**src/rtl/safe_alu.sv**
```systemverilog
// safe_alu: registered two-operand ALU (ADD/SUB/AND/OR) with zero, carry/borrow
// and signed-overflow flags, plus a sticky overflow flag that is held until
// explicitly cleared.
//
// Handshake: the block has no backpressure. A cycle with in_valid=1 is
// accepted unconditionally on the next rising edge, and its result is
// presented with out_valid=1 for exactly the following cycle. r/z/c/v hold
// their last value while out_valid=0. rst discards any operation offered in
// the same cycle.
module safe_alu #(
  parameter int WIDTH = 8
) (
  input  logic             clk,
  input  logic             rst,
  input  logic             in_valid,
  input  logic [WIDTH-1:0] a,
  input  logic [WIDTH-1:0] b,
  input  logic [1:0]       op,
  input  logic             clr_sticky,
  output logic             out_valid,
  output logic [WIDTH-1:0] r,
  output logic             z,
  output logic             c,
  output logic             v,
  output logic             sticky_v
);

  typedef enum logic [1:0] {
    OP_ADD = 2'b00,
    OP_SUB = 2'b01,
    OP_AND = 2'b10,
    OP_OR  = 2'b11
  } op_e;

  localparam int MSB = WIDTH - 1;

  // Extended-width sum/difference: bit WIDTH is carry for ADD and borrow for SUB.
  logic [WIDTH:0]   sum_ext;
  logic [WIDTH:0]   diff_ext;
  logic [WIDTH-1:0] r_next;
  logic             c_next;
  logic             v_next;
  logic             z_next;

  assign sum_ext  = {1'b0, a} + {1'b0, b};
  assign diff_ext = {1'b0, a} - {1'b0, b};

  // Next result and flags for the offered operation; wrapping, never saturating.
  always_comb begin
    r_next = '0;
    c_next = 1'b0;
    v_next = 1'b0;
    unique case (op_e'(op))
      OP_ADD: begin
        r_next = sum_ext[WIDTH-1:0];
        c_next = sum_ext[WIDTH];
        v_next = (a[MSB] == b[MSB]) && (sum_ext[MSB] != a[MSB]);
      end
      OP_SUB: begin
        r_next = diff_ext[WIDTH-1:0];
        c_next = diff_ext[WIDTH];
        v_next = (a[MSB] != b[MSB]) && (diff_ext[MSB] != a[MSB]);
      end
      OP_AND: r_next = a & b;
      OP_OR:  r_next = a | b;
      default: r_next = '0;
    endcase
    z_next = (r_next == '0);
  end

  // Output registers: capture on accepted cycles, hold otherwise; reset wins.
  always_ff @(posedge clk) begin
    if (rst) begin
      out_valid <= 1'b0;
      r         <= '0;
      z         <= 1'b0;
      c         <= 1'b0;
      v         <= 1'b0;
    end else begin
      out_valid <= in_valid;
      if (in_valid) begin
        r <= r_next;
        z <= z_next;
        c <= c_next;
        v <= v_next;
      end
    end
  end

  // Sticky overflow: a newly registered v=1 takes priority over a clear request.
  always_ff @(posedge clk) begin
    if (rst) begin
      sticky_v <= 1'b0;
    end else if (in_valid && v_next) begin
      sticky_v <= 1'b1;
    end else if (clr_sticky) begin
      sticky_v <= 1'b0;
    end
  end

endmodule

```
**config.mk**
```make
export PLATFORM = asap7
export DESIGN_NAME = safe_alu
export DESIGN_NICKNAME = d
export VERILOG_FILES = /design/src/rtl/safe_alu.sv
export SDC_FILE = /design/constraint.sdc
export NUM_CORES = 1
export LEC_CHECK = 0
export BUFFER_PORTS_ARGS = -buffer_cell BUFx2_ASAP7_75t_R
export CORE_MARGIN = 1
export CORE_UTILIZATION = 30
export CORNER = TC
export CTS_CLUSTER_SIZE = 30
export DETAILED_ROUTE_END_ITERATION = 6
export GPL_ROUTABILITY_DRIVEN = 0
export PLACE_DENSITY = 0.52
export REMOVE_ABC_BUFFERS = 1
export SYNTH_ARGS = -nofsm -noshare
export SYNTH_HDL_FRONTEND = slang
export SYNTH_SLANG_ARGS = --single-unit
```
**constraint.sdc**
```tcl
# times in ps, capacitances in fF
create_clock -name clk -period 790 [get_ports clk]
set_input_delay 39.5 -clock clk [delete_from_list [all_inputs] [get_ports clk]]
set_output_delay 39.5 -clock clk [all_outputs]
set_load 3 [all_outputs]
```
==> results of run 1 <==
-- worst max-delay path, stage by stage --
cell and delay (ps):
BUFx2 25, NAND2x1 28, FAx1 32, MAJx2 36, MAJx2 31, MAJx2 29, OA211x2 34, AO21x1 24
AO222x2 41, AO32x1 29
-- sequential cells by signal, indices dropped and copies added (netlist names) --
register,flops
out_valid,1
sticky_v,1
v,1
c,1
r,8
z,1
-- metrics by stage --
stage	power [mW]	std cells	worst slack [ps]
after detailed placement	0.0544	280	433
after floorplan	0.0454	184	473
after global routing	0.0673	284	473
final	0.0647	284	477
after global placement	0.0543	280	433
after CTS	0.0651	284	478
-- final timing paths --
check / slack, ps / endpoint / depth (start not counted) / from
setup / recovery: 477 / z$_SDFFE_PP0P_ / 10 / b[0]
hold / removal: 16 / sticky_v$_SDFFE_PP0P_ / 2 / rst
setup reg to reg: 684 / z$_SDFFE_PP0P_ / 2 / z$_SDFFE_PP0P_
hold reg to reg: 60 / r[0]$_SDFFE_PP0P_ / 1 / r[0]$_SDFFE_PP0P_
-- area by class of cell --
cell class	count	area, um2
Fill cell	384	46.4
Multi-Input combinational cell	141	15.7
Sequential cell	13	3.79
Timing Repair Buffer	34	2.48
Tap cell	62	1.81
Inverter	30	1.37
Clock buffer	4	0.292
-- metal layers --
| metal | GRT usage | vias to the layer above |
|---|---|---|
| M1 | - | 725 |
| M2 | 0.118 | 940 |
| M3 | 0.0858 | 76 |
| M4 | 0.0148 | 15 |
| M5 | 0.0154 | 0 |
| M6 | 0 | 0 |
| M7 | 0 | - |
-- cells in the final DEF (no fill, tap or decap), drive strengths merged --
cell type  Yosys  layout
AOI21          6       6
AND3           6       6
AO221          2       2
AO222          3       3
OR2           10      10
OAI21          3       3
NAND2         14      14
AO22           2       2
NOR2           9       9
OA211         10      10
BUF           13      38
AOI221         2       2
AND2          10      10
AO31           1       1
OR3            5       5
AO32           2       2
DFFHQN        13      13
OA22           2       2
AO21          18      18
XOR2           5       5
OA21           6       6
MAJ           18      18
FA             2       2
INV           30      30
AND4           2       2
AOI211         3       3
-- power by group --
group | switching, mW | internal [mW] | leakage [nW]
clock | 0.00617 | 0.00514 | 0.273
sequential | 0.000485 | 0.0209 | 2.93
combinational | 0.0165 | 0.0155 | 15.5
total | 0.0232 | 0.0416 | 18.8
-- cells by family after synthesis --
logic type | after synthesis | synth area share
XOR/XNOR | 5 | 0.0358
buffers and inverters | 43 | 0.128
flip-flops | 13 | 0.169
AND/OR/NAND/NOR | 56 | 0.221
AO/OA/AOI/OAI | 60 | 0.321
adder cells (fa/ha/maj) | 20 | 0.125
==> impl_metrics.csv, run 1 <==
group,metric,value,unit
clocking,cts_buffers,3,
clocking,cts-hold-fix-buffers,0,
detailed_routing,wl_per_cell,1.51,um
detailed_routing,wl_m4,39,um
floorplan,core_area,71.9,um2
detailed_routing,antenna_left,0,
sta,hold_viol,0,
detailed_routing,drt_iter0_markers,70,
critical_path,critPathKind,"input port to register",
final_layout,area_delta_synth_final,13.8,%
clocking,cts_setup_buffers,0,
sta,slew_viol_final,0,
sta,skew,0,ps
sta,clock.fmax,3.19,GHz
detailed_routing,vias,1756,
grt,grt_use_total,0.0480,
floorplan,rows,31,
yosys,synthCells,197,
yosys,ys_async_sr_fraction,0,
yosys,yosysWarnings,1,
detailed_routing,first_pass_iters,3,
power_and_ir_drop,powerDensity,2540,nW/um2
clocking,clkSlewWorstSetupHoldPaths,23,ps
yosys,synth_top_area_frac,0.169,
clocking,root_buffer,"BUFx2",
yosys,synth_area_leaders,"DFFHQNx1 17%, MAJx2 9.4%, AO21x1 7.0%",
sta,relSlewSlack,0.654,
clocking,clock_sinks,13,
clocking,clock_path_buffers,2,
grt,globalRoute.totalOverflow,0,
floorplan,dieArea,113,um2
min_path,hp-class,"input port to register",
grt,grt_pass1_vias,1641,
yosys,yosysUniqueCellTypes,34,
detailed_routing,viasPerCell,6.18,
sta,fin_tns_setup,0,ps
floorplan,die_w,10.6,um
critical_path,end_kind,"register",
power_and_ir_drop,leakage,18.8,nW
status,outcome,"completed",
critical_path,crit_arrival,350,ps
yosys,yosysTopAreaCell,"DFFHQNx1",
floorplan,start_util,0.312,
critical_path,worst-path-max-fanout,7,
detailed_routing,dr_wl_m3,185,um
clocking,clock_latency,41,ps
critical_path,cp.required,827,ps
final_layout,final_nets,247,
sta,post-route-period-util,0.397,
job,drv_cap,0,
critical_path,worstSetupStartpointType,"input port",
detailed_routing,drc,0,
place,dpl_cell_area,25.2,um2
sta,setup_viol,0,
sta,tightest_slew,111,ps
yosys,syn-cell-area,22.4,um2
yosys,synth.most_common_cell,"INVx1",
sta,layout_min_cycle_time,313,ps
detailed_routing,wl,430,um
final_layout,final_layout_size_suffix_gt1_frac,0.477,
yosys,synth_common_cells,"28 x INVx1, 18 x AO21x1, 16 x MAJx2",
power_and_ir_drop,ir_drop,0.578,mV
final_layout,antenna_cells,0,
sta,grt_setup_unrepaired,"no",
clocking,cts_tree,"built",
floorplan,io_pins,35,
clocking,htree_levels,1,
floorplan,die_h,10.6,um
grt,grt_pass1_wl,725,um
place,place_hpwl,351,um
detailed_routing,highest_layer,"M5",
yosys,ys_seq_elements,13,
yosys,avgSynthCellArea,0.114,um2
yosys,ys_seq_area_frac,0.169,
sta,hold_ws,15.9,ps
final_layout,final_cell_area,25.5,um2
grt,grt_start_max_net_pins,20,
final_layout,final_util,0.355,
yosys,synth_flop_cell,"DFFHQNx1",
detailed_routing,wl_m2,188,um
place,io_buffers,34,
clocking,cts_resized,0,
(Power assumes the default switching activity.)
==> run 2: changes to the inputs <==
--- a/config.mk
+++ b/config.mk
@@ -12,7 +12,7 @@
 export CTS_CLUSTER_SIZE = 30
 export DETAILED_ROUTE_END_ITERATION = 6
 export GPL_ROUTABILITY_DRIVEN = 0
-export PLACE_DENSITY = 0.52
+export PLACE_DENSITY = 0.54
 export REMOVE_ABC_BUFFERS = 1
 export SYNTH_ARGS = -nofsm -noshare
 export SYNTH_HDL_FRONTEND = slang
==> constraint.sdc (replaced) <==
# times in ps, capacitances in fF
create_clock -name clk -period 252 [get_ports clk]
set_input_delay 12.6 -clock clk [delete_from_list [all_inputs] [get_ports clk]]
set_output_delay 12.6 -clock clk [all_outputs]
set_load 3 [all_outputs]
==> run 2 against run 1 <==
- the flow now finishes with violations (setup timing)
- final cell count grew 16%
- first-iteration DRC count shrank 81%
- sequential share of layout area shrank 2.3 points
- via count grew 10%
- critical path depth is the same
- largest cell class unchanged
- highest routed layer unchanged
- critical path type unchanged
- sequential cell count is the same
- core utilization grew 6.5 points
- clock skew is the same
- count of clock-buffer cells in the layout is the same
- sequential power grew to 3.1 times the previous value
- non-clock buffer count grew 46
==> impl_metrics.csv, run 2 (synthesized netlist as in run 1, its figures left out) <==
group,metric,value,unit
detailed_routing,drt_iter0_markers,13,
final_layout,largest_reg_flops,8,
power_and_ir_drop,p_total,0.227,mW
clocking,clock_latency,41,ps
sta,grt_setup_unrepaired,"yes",
job,drv_cap,0,
place,io_buffers,34,
final_layout,final_util,0.419,
clocking,clkSlewWorstSetupHoldPaths,23,ps
final_layout,most-common-layout-cells,"45 x BUFx3, 36 x BUFx2, 26 x INVx1",
grt,grt_start_max_net_pins,16,
sta,setup_viol,1,
status,outcome,"finished with violations",
clocking,clock_path_buffers,2,
power_and_ir_drop,ir_drop,1.83,mV
min_path,hp-class,"input port to register",
final_layout,antenna_cells,0,
final_layout,regMostFlops,"r",
detailed_routing,wl_per_cell,1.37,um
clocking,root_buffer,"BUFx2",
clocking,clock_sinks,13,
sta,hold_viol,0,
sta,tightest_slew,50.1,ps
power_and_ir_drop,leakage,24.6,nW
power_and_ir_drop,powerDensity,7530,nW/um2
critical_path,crit_arrival,291,ps
final_layout,final_layout_size_suffix_gt1_frac,0.582,
sta,post-route-period-util,1.01,
clocking,htree_levels,1,
floorplan,die_h,10.6,um
sta,relSlewSlack,0.843,
critical_path,critPathKind,"input port to register",
power_and_ir_drop,seq_power_share,0.296,
sta,skew,0,ps
floorplan,core_area,71.9,um2
sta,layout_min_cycle_time,255,ps
place,place_hpwl,385,um
clocking,cts_tree,"built",
sta,clock.fmax,3.93,GHz
detailed_routing,wl,453,um
sta,fin_ws,-2.54,ps
power_and_ir_drop,pwr-share-clk,0.154,
floorplan,dieArea,113,um2
detailed_routing,viasPerCell,5.85,
power_and_ir_drop,p_comb_frac,0.550,
floorplan,die_w,10.6,um
detailed_routing,vias,1931,
final_layout,area_delta_synth_final,34.5,%
place,dpl_cell_area,28.8,um2
critical_path,worst-path-max-fanout,4,
detailed_routing,drc,0,
grt,grt_use_total,0.0495,
floorplan,start_util,0.312,
detailed_routing,antenna_left,0,
final_layout,final_common_cell,"BUFx3",
critical_path,cp.required,288,ps
floorplan,io_pins,35,
grt,grt_pass1_vias,1817,
power_and_ir_drop,p_sw_frac,0.339,
grt,grt_pass1_wl,756,um
detailed_routing,first_pass_iters,3,
final_layout,final_cell_area,30.1,um2
clocking,cts_buffers,3,
status,violations,"setup timing",
power_and_ir_drop,p_sw,0.0768,mW
critical_path,end_kind,"register",
sta,slew_viol_final,0,
power_and_ir_drop,intPower,0.150,mW
grt,globalRoute.totalOverflow,0,
critical_path,worstSetupStartpointType,"input port",
final_layout,final_nets,293,
floorplan,rows,31,
==> run 2: changes by cell type in the layout (fill, tap and decap cells not counted), sizes merged <==
cell  previous run  this run
BUF             38        84
==> run 2: area by class of cell <==
class	instances	area (um2)
Timing Repair Buffer	80	6.94
Fill cell	389	41.7
Sequential cell	13	3.79
Tap cell	62	1.81
Multi-Input combinational cell	141	15.9
Clock buffer	4	0.292
Inverter	30	1.43
==> run 2: worst paths after layout <==
kind / startpoint / endpoint / slack (ps) / depth (start not counted)
worst max register to register: z$_SDFFE_PP0P_ / z$_SDFFE_PP0P_ / 146 / 2
worst min register to register: r[0]$_SDFFE_PP0P_ / r[0]$_SDFFE_PP0P_ / 60 / 1
worst max-delay path: b[0] / z$_SDFFE_PP0P_ / -3 / 10
worst min-delay path: rst / sticky_v$_SDFFE_PP0P_ / 6 / 3
==> run 2: per-layer routing <==
layer / GRT usage / up-vias / share of wire / wire length, um
M6: 0 / 0 / 0 / 0
M3: 0.0925 / 76 / 0.44 / 200
M5: 0.0139 / 0 / 0.029 / 13
M1: - / 817 / - / -
M4: 0.0123 / 15 / 0.075 / 34
M2: 0.122 / 1023 / 0.45 / 205
M7: 0 / - / 0 / 0
==> run 2: per-stage QoR <==
step	hold slack, ps	setup WS (ps)	instances	TNS, ps
detailed placement	37.8	-67.6	321	-482
floorplan	7.31	-38.5	184	-93.9
finish	6.43	-2.54	330	-2.54
CTS	5.49	0.426	327	0
global route	6.89	-7.41	330	-7.48
global placement	37.4	-64.1	321	-457
==> run 2: critical path, cell delays in order <==
cell and delay (ps):
BUFx12f 14, NAND2x2 14, FAx1 24, MAJx2 35, MAJx2 30, MAJx2 27, OA211x2 34, AO21x1 23
AO222x2 42, AO32x1 32
==> run 2: power by group through the flow <==
| stage | combinational, mW | sequential (mW) | clock [mW] |
|---|---|---|---|
| 3_3_place_gp | 0.120 | 0.0696 | 0 |
| 2_1_floorplan | 0.0730 | 0.0694 | 0 |
| 4_1_cts | 0.123 | 0.0672 | 0.0356 |
| 5_1_grt | 0.131 | 0.0674 | 0.0369 |
| 3_5_place_dp | 0.121 | 0.0696 | 0 |
| 6_report | 0.125 | 0.0672 | 0.0349 |
==> run 2: timing repair <==
action,CTS,global route
endpoints found under the hold margin,5,0
hold buffers,2,0
pin swaps,8,8
setup buffers,0,3
resized for setup,9,7
endpoints found under the setup margin,5,3
==> run 3: changes to the inputs <==
--- a/config.mk
+++ b/config.mk
@@ -12,7 +12,6 @@
 export CTS_CLUSTER_SIZE = 30
 export DETAILED_ROUTE_END_ITERATION = 6
 export GPL_ROUTABILITY_DRIVEN = 0
-export PLACE_DENSITY = 0.54
 export REMOVE_ABC_BUFFERS = 1
 export SYNTH_ARGS = -nofsm -noshare
 export SYNTH_HDL_FRONTEND = slang
==> constraint.sdc (replaced) <==
# times in ps, capacitances in fF
create_clock -name clk -period 213 [get_ports clk]
set_input_delay 10.65 -clock clk [delete_from_list [all_inputs] [get_ports clk]]
set_output_delay 10.65 -clock clk [all_outputs]
set_load 3 [all_outputs]
==> run 3 against run 2 <==
- the flow still finishes with violations (setup timing)
- sequential power is 18% higher
- sequential share of layout area is 0.84 points lower
- total power is 25% higher
- largest power group unchanged
==> impl_metrics.csv, run 3 (synthesized netlist as in run 1, its figures left out) <==
group,metric,value,unit
status,outcome,"finished with violations",
status,violations,"setup timing",
sta,post-route-period-util,1.15,
critical_path,cpPeakStageDelay,41,ps
floorplan,rows,31,
final_layout,most-common-layout-cells,"64 x BUFx3, 34 x BUFx2, 26 x INVx1",
clocking,htree_levels,1,
final_layout,regMostFlops,"r",
min_path,hp-class,"input port to register",
detailed_routing,first_pass_iters,3,
floorplan,die_h,10.6,um
job,drv_cap,0,
power_and_ir_drop,powerDensity,8760,nW/um2
clocking,cts_tree,"built",
power_and_ir_drop,ir_drop,2.50,mV
grt,grt_busiest_layer,"M2",
floorplan,core_area,71.9,um2
sta,slew_viol_final,0,
clocking,clock_sinks,13,
power_and_ir_drop,leakage,27.4,nW
grt,grt_pass1_wl,786,um
critical_path,cpMaxStageDelayCell,"AO222x2",
place,place_hpwl,394,um
detailed_routing,wl_per_cell,1.33,um
sta,grt_setup_unrepaired,"yes",
clocking,clock_path_buffers,2,
detailed_routing,drt_iter0_markers,36,
power_and_ir_drop,intPower,0.189,mW
critical_path,cp.required,250,ps
critical_path,rrSetupSlack,106,ps
clocking,clkSlewWorstSetupHoldPaths,23,ps
final_layout,final_common_cell,"BUFx3",
grt,grt_start_max_net_pins,16,
min_path,hp-start,"rst",
power_and_ir_drop,p_total,0.283,mW
floorplan,io_pins,35,
critical_path,r2r_cells,2,
critical_path,critical_path.cell_chain,"BUFx12f > NAND2x2 > FAx1 > MAJx2 > MAJx2 > MAJx2 > OA211x2 > AO21x1 > AO222x2 > AO32x1",
min_path,min_to,"sticky_v$_SDFFE_PP0P_",
critical_path,reg2reg_from,"z$_SDFFE_PP0P_",
critical_path,reg2reg_to,"z$_SDFFE_PP0P_",
sta,hold_ws,3.47,ps
sta,setup_viol,9,
grt,globalRoute.totalOverflow,0,
detailed_routing,viasPerCell,5.64,
detailed_routing,wl,468,um
power_and_ir_drop,p_comb_frac,0.572,
final_layout,final_nets,314,
clocking,cts_buffers,3,
power_and_ir_drop,pwr-share-clk,0.146,
final_layout,largest_reg_flops,8,
sta,relSlewSlack,0.830,
grt,grt_pass1_vias,1909,
critical_path,critPathMostFrequentCell,"MAJx2",
detailed_routing,antenna_left,0,
critical_path,worst-path-buf-inv,1,
floorplan,start_util,0.312,
min_path,holdPathStages,3,
floorplan,dieArea,113,um2
power_and_ir_drop,seq_power_share,0.282,
floorplan,die_w,10.6,um
critical_path,critPathKind,"input port to register",
final_layout,area_delta_synth_final,44.1,%
power_and_ir_drop,p_sw,0.0940,mW
sta,clock.fmax,4.09,GHz
final_layout,antenna_cells,0,
final_layout,final_util,0.449,
grt,m4_usage,0.0144,
sta,tightest_slew,54.3,ps
final_layout,final_layout_size_suffix_gt1_frac,0.616,
critical_path,worst-path-max-fanout,4,
sta,hold_viol,0,
critical_path,crit_arrival,282,ps
sta,layout_min_cycle_time,245,ps
critical_path,end_kind,"register",
grt,grt_use_m2,0.120,
place,io_buffers,34,
sta,fin_ws,-31.6,ps
clocking,clock_latency,41,ps
detailed_routing,drc,0,
critical_path,cp_top_family,"compound AO/OA/AOI/OAI gates",
sta,skew,0,ps
power_and_ir_drop,p_sw_frac,0.333,
grt,grt_use_m3,0.102,
grt,grt_use_total,0.0523,
detailed_routing,vias,1978,
clocking,root_buffer,"BUFx2",
critical_path,worstSetupStartpointType,"input port",
-- run 3: changes by cell type in the layout (fill, tap and decap cells not counted) --
cell    change
INVx3       -3
INVx5       +1
BUFx4f      +1
BUFx2       -2
BUFx3      +19
AO22x2      +1
AO22x1      -1
INVx4       +2
BUFx6f      +3
-- run 3: power by group through the flow --
stage                     clock [mW]  combinational, mW  sequential [mW]
final                         0.0412              0.162           0.0796
after global routing          0.0439              0.169           0.0798
after CTS                     0.0419              0.160           0.0796
after detailed placement           0              0.151           0.0824
after global placement             0              0.150           0.0824
after floorplan                    0             0.0864           0.0822
-- run 3: layer usage --
layer  up-vias  wire [um]  part of all wire
M2        1015        190              0.41
M6           0          0                 0
M4          17         42             0.090
M3          87        217              0.46
M1         859          -                 -
M7           -          0                 0
M5           0         17             0.036
-- run 3: cell type report --
class                           instances  area, um2
Multi-Input combinational cell        141       15.9
Sequential cell                        13       3.79
Timing Repair Buffer                  101       9.01
Tap cell                               62       1.81
Fill cell                             395       39.6
Inverter                               30       1.49
Clock buffer                            4      0.292
-- run 3: metrics by stage --
stage / setup WS (ps) / std cells / TNS [ps] / instance area (um2)
after floorplan: -75.5 / 184 / -316 / 20.9
after global placement: -101 / 337 / -859 / 30.3
after CTS: -30.7 / 350 / -145 / 32.1
final: -31.6 / 351 / -155 / 32.3
after global routing: -36.3 / 351 / -196 / 32.3
after detailed placement: -104 / 337 / -883 / 30.3
-- run 3: worst max path at each step --
stage          startpoint           endpoint  cells after the start
5_1_grt              b[0]     z$_SDFFE_PP0P_                     10
6_report             b[0]     z$_SDFFE_PP0P_                     10
4_1_cts              a[0]     z$_SDFFE_PP0P_                     10
2_1_floorplan        b[1]  r[6]$_SDFFE_PP0P_                      9
3_5_place_dp         b[1]     z$_SDFFE_PP0P_                     10
3_3_place_gp         b[1]  r[6]$_SDFFE_PP0P_                     10
-- run 3: worst reg2reg max path: stages (launching register included) --
cell and delay, ps:
DFFHQNx1 59, NOR2x1 13, AO32x1 26
-- run 3: what timing repair did --
item / 4_1_cts / 5_1_grt
hold buffers: 2 / 0
setup buffers: 7 / 1
hold endpoints to repair: 5 / 0
setup endpoints to repair: 9 / 9
resized for setup: 23 / 4
pin swaps: 26 / 12
